### config.mk
export PLATFORM = asap7
export DESIGN_NAME = mem_access_stage
export DESIGN_NICKNAME = d
export VERILOG_FILES = /design/src/rtl/mem_access_stage.sv
export SDC_FILE = /design/constraint.sdc
export NUM_CORES = 1
export LEC_CHECK = 0
export BUFFER_PORTS_ARGS = -buffer_cell BUFx4_ASAP7_75t_R
export CORE_UTILIZATION = 50
export CORNER = TC
export DETAILED_ROUTE_END_ITERATION = 12
export HOLD_SLACK_MARGIN = 10.0
export PLACE_DENSITY = 0.95
export SLEW_MARGIN = 0
export SYNTH_ARGS = -nofsm -noshare
export SYNTH_HDL_FRONTEND = slang
export SYNTH_SLANG_ARGS = --single-unit
### constraint.sdc
# times in ps, capacitances in fF
create_clock -name clk_i -period 575 [get_ports clk_i]
set_clock_uncertainty 20 [all_clocks]
set_input_delay 115 -clock clk_i [delete_from_list [all_inputs] [get_ports clk_i]]
set_output_delay 115 -clock clk_i [all_outputs]
set_load 0.5 [all_outputs]
### src/rtl/mem_access_stage.sv
// MEM stage: drives a handshaked data-memory port, stalls the front of the pipe while an
// access is outstanding, aborts after TIMEOUT request cycles, and holds the MEM/WB register.
module mem_access_stage #(
  parameter int unsigned TIMEOUT = 255,
  parameter int unsigned CNT_W   = 8
) (
  input  logic        clk_i,
  input  logic        rst_i,
  input  logic        RegWrite_i,
  input  logic        MemtoReg_i,
  input  logic        MemRead_i,
  input  logic        MemWrite_i,
  input  logic [31:0] ALU_result_i,
  input  logic [31:0] Write_Data_i,
  input  logic [4:0]  RD_addr_i,
  output logic        mem_req_o,
  output logic        mem_we_o,
  output logic [31:0] mem_addr_o,
  output logic [31:0] mem_wdata_o,
  input  logic        mem_ack_i,
  input  logic [31:0] mem_rdata_i,
  output logic        stall_o,
  output logic        bus_err_o,
  output logic        RegWrite_o,
  output logic        MemtoReg_o,
  output logic [31:0] ALU_result_o,
  output logic [31:0] Read_Data_o,
  output logic [4:0]  RD_addr_o
);

  typedef enum logic [1:0] {S_IDLE, S_WAIT, S_ABORT} state_t;

  typedef struct packed {
    logic        reg_write;
    logic        mem_to_reg;
    logic [31:0] alu_result;
    logic [31:0] read_data;
    logic [4:0]  rd_addr;
  } memwb_t;

  localparam logic [CNT_W-1:0] TO  = CNT_W'(TIMEOUT);
  localparam logic [CNT_W-1:0] ONE = CNT_W'(1);

  state_t           state_q, state_d;
  logic [CNT_W-1:0] cnt_q, cnt_d;
  memwb_t           wb_q;
  logic             op, complete, in_abort;

  assign op       = MemRead_i | MemWrite_i;
  assign in_abort = (state_q == S_ABORT);

  // Combinational request so a zero-wait memory can ack in the issuing cycle.
  assign mem_req_o   = op & ~rst_i & ~in_abort;
  assign mem_we_o    = MemWrite_i;
  assign mem_addr_o  = ALU_result_i;
  assign mem_wdata_o = Write_Data_i;
  assign stall_o     = mem_req_o & ~mem_ack_i;
  assign complete    = mem_req_o & mem_ack_i;

  // cnt_q counts request cycles already spent; abort once TIMEOUT of them saw no ack.
  always_comb begin
    state_d = state_q;
    cnt_d   = cnt_q;
    case (state_q)
      S_IDLE: begin
        if (op && !mem_ack_i) begin
          if (TO == ONE) begin
            state_d = S_ABORT;
            cnt_d   = '0;
          end else begin
            state_d = S_WAIT;
            cnt_d   = ONE;
          end
        end
      end
      S_WAIT: begin
        if (complete || !op) begin
          state_d = S_IDLE;
          cnt_d   = '0;
        end else if (cnt_q + ONE == TO) begin
          state_d = S_ABORT;
          cnt_d   = '0;
        end else begin
          cnt_d = cnt_q + ONE;
        end
      end
      S_ABORT: begin
        state_d = S_IDLE;
        cnt_d   = '0;
      end
      default: begin
        state_d = S_IDLE;
        cnt_d   = '0;
      end
    endcase
  end

  always_ff @(posedge clk_i) begin
    if (rst_i) begin
      state_q   <= S_IDLE;
      cnt_q     <= '0;
      wb_q      <= '0;
      bus_err_o <= 1'b0;
    end else begin
      state_q <= state_d;
      cnt_q   <= cnt_d;
      if (in_abort) bus_err_o <= 1'b1;
      // Bubble on stall/abort edges so WB never repeats or commits a faulted write.
      if (in_abort || stall_o) begin
        wb_q.reg_write  <= 1'b0;
        wb_q.mem_to_reg <= 1'b0;
      end else begin
        wb_q.reg_write  <= RegWrite_i;
        wb_q.mem_to_reg <= MemtoReg_i;
        wb_q.alu_result <= ALU_result_i;
        wb_q.rd_addr    <= RD_addr_i;
        if (complete && !MemWrite_i) wb_q.read_data <= mem_rdata_i;
      end
    end
  end

  assign RegWrite_o   = wb_q.reg_write;
  assign MemtoReg_o   = wb_q.mem_to_reg;
  assign ALU_result_o = wb_q.alu_result;
  assign Read_Data_o  = wb_q.read_data;
  assign RD_addr_o    = wb_q.rd_addr;

endmodule

==> key figures <==
STA
  • Worst hold margin: 45.2 ps
  • Fin Setup TNS: 0 ps
  • RSZ-0062 raised after global routing: false
  • Setup violations, final: 0
  • Minimum clock period: 483 ps
  • Worst slew margin: between 30% and 40%
  • Least-Margin Pin Slew: 211 ps
  • FMAX: 2070 MHz
  • Final hold vios: 0
  • Max Slew Vio Count: 0
  • Tcrit/Tclk final: 84.0%

Pwr
  • Pwr/cell area: 4920 mW/mm^2
  • Pleak: 69.0 nW
  • Maximum vdd drop: 0.00240 V
  • Tot Pwr: 0.349 mW

Clock network
  • CTS tree: done
  • Hold buffer count at cts: 0
  • CTS root buffer: BUFx2
  • H-tree depth: 3
  • Clk buf depth: 2
  • Cts repair resizes: 0
  • TritonCTS Sinks: 82
  • Post-CTS setup buffers: 0
  • Skew-Pair Late Insertion Delay: 66 ps
  • Total CTS buffers: 9
  • Clock-pin slew on the worst setup and hold paths: around 34 ps

Final layout
  • Ant. Diodes: 0
  • Commonest non-fill, non-tap cells in the layout: BUFx4, INVx1, DFFHQNx1
  • Commonest non-fill, non-tap cell in the layout: BUFx4
  • P&R area growth vs syn: 27.5%
  • Core Util, Final: 65.9%
  • Nets@finish: 669
  • Layout cell share with drive strength beyond 1: 50.9%
  • Finished Cell Area: slightly above 70 um^2

Route
  • DR vias: about 4,300
  • DRT Pass-1 Iters: 4
  • Drt wl/cell: 2.04 um
  • WL final: 1310 um
  • Initial DRC count: between 100 and 150
  • DR DRC count: 0
  • Antenna Nets Post-Route: 0
  • Via density per instance: 6.72

Worst setup path
  • Crit-path slowest cell: OA211x2
  • WS Path Type: input port to primary output
  • CP max stage delay: ~94 ps
  • Endpoint type of the worst setup path: primary output
  • CP Data Arrival Time: ~350 ps
  • CP startpoint kind: input port
  • Critical-path cell list: BUFx4, OR2x2, OA211x2, AND2x2, BUFx4
  • CP Max Fanout: 35
  • CP dominant cell by count: BUFx4
  • Critical Path RT: 440 ps

Floorplanning
  • DIE AREA: 157 um^2
  • Initial Util: between 50% and 60%
  • Boundary Pins: 247
  • DIE HEIGHT: around 13 um
  • Row count: 38
  • Die Wd: 12.5 um
  • Core area: 107 um^2

Flow run
  • MaxCap Viol Count: 0

Global routing
  • Global-route wire length before repair: 2090 um
  • Vias in the first global route: 4,093
  • Total track usage: between 10% and 20%
  • Largest net degree at the start of global routing: 48
  • GRT overflow: 0

Logic synthesis
  • Syn Area/Cell: approximately 0.12 um^2
  • YS warnings: 1
  • Sequential element share of the synthesized area: 43.0%
  • Synth Flop Type: DFFHQNx1
  • Cell Area, Synth: 55.6 um^2
  • Asr flop ratio synth: 0%
  • Distinct cell type count after synthesis: 24
  • Post-synth net total: about 570
  • #FFs+latches synth: 82
  • Syn Inst Count: 460

Place
  • # port buffers: 182
  • Placed cell areas: between 60 and 70 um^2
  • Hpwl dp: slightly above 1000 um
  • GPL Wtd Cong: around 0.56

Min path
  • HP Class: register to register

Outcome
  • Outcome: complete, no violations
power by group:
part | switching (mW) | total (mW) | leakage [nW] | internal (mW)
clock | 0.0537 | 0.0829 | 1.28 | 0.0292
combinational | 0.0297 | 0.0794 | 49.3 | 0.0497
sequential | 0.00658 | 0.186 | 18.4 | 0.180
routing by layer:
metal / vias to the layer above / wire (um) / GRT usage, %
M1: 1650 / - / -
M4: 111 / 222 / 7.09
M5: 10 / 54 / 3.25
M7: - / 0 / 0
M3: 364 / 542 / 17.0
M6: 0 / 0 / 0.157
M2: 2165 / 485 / 22.5
through the flow:
stage          setup WS [ps]  instances
2_1_floorplan            189        460
5_1_grt                 88.3        640
4_1_cts                 97.2        640
3_3_place_gp            82.6        626
6_report                92.0        640
3_5_place_dp            76.0        626
cells in the mapped netlist, types with 2 or more instances:
| library cell | number | share of area [%] |
|---|---|---|
| AND2x2 | 4 | 0.63 |
| AND4x1 | 5 | 0.92 |
| AND5x1 | 5 | 1.0 |
| AO21x1 | 33 | 5.2 |
| AO221x1 | 5 | 1.3 |
| AO32x1 | 2 | 0.42 |
| AOI211x1 | 2 | 0.63 |
| BUFx2 | 91 | 12 |
| BUFx3 | 5 | 0.79 |
| DFFHQNx1 | 82 | 43 |
| INVx1 | 88 | 6.9 |
| NOR2x1 | 5 | 0.79 |
| OA211x2 | 34 | 7.1 |
| OA21x2 | 40 | 7.3 |
| OAI21x1 | 39 | 8.2 |
| OR2x2 | 5 | 0.79 |
| OR3x1 | 4 | 0.63 |
| OR4x1 | 4 | 0.73 |
| OR5x1 | 2 | 0.42 |
kinds of logic after synthesis:
| group | Yosys count | synth area share [%] |
|---|---|---|
| and+or+nand+nor | 37 | 6.45 |
| buffers and inverters | 185 | 19.9 |
| DFF | 82 | 43.0 |
| AOI/OAI and AO/OA | 156 | 30.6 |
worst max-delay path, delay by kind of cell:
kind	cells	cell delay, ps
buffers and inverters	2	49
AOI/OAI and AO/OA	1	94
and+or+nand+nor	2	82
area by class of cell:
cell class / instances / area [um^2]
Clock buffer: 12 / 1.05
Clock inverter: 2 / 0.146
Fill cell: 511 / 36.6
Inverter: 88 / 3.85
Multi-Input combinational cell: 193 / 20.6
Sequential cell: 82 / 23.9
Tap cell: 76 / 2.22
Timing Repair Buffer: 187 / 19.1
path summary, 6_finish.rpt:
kind,slack (ps),endpoint,depth (start not counted),startpoint
worst min register to register,45,ALU_result_o[4],2,ALU_result_o[4]
worst max-delay path,92,stall_o,5,MemWrite_i
worst min-delay path,45,ALU_result_o[4],2,ALU_result_o[4]
worst max register to register,176,Read_Data_o[10],4,state_q[0]
state kept, by name, indices dropped and copies added (netlist names):
| register | cells |
|---|---|
| ALU_result_o | 32 |
| MemtoReg_o | 1 |
| RD_addr_o | 5 |
| Read_Data_o | 32 |
| RegWrite_o | 1 |
| bus_err_o | 1 |
| cnt_q | 8 |
| state_q | 2 |
No activity file was read; power rests on OpenSTA's default activity.
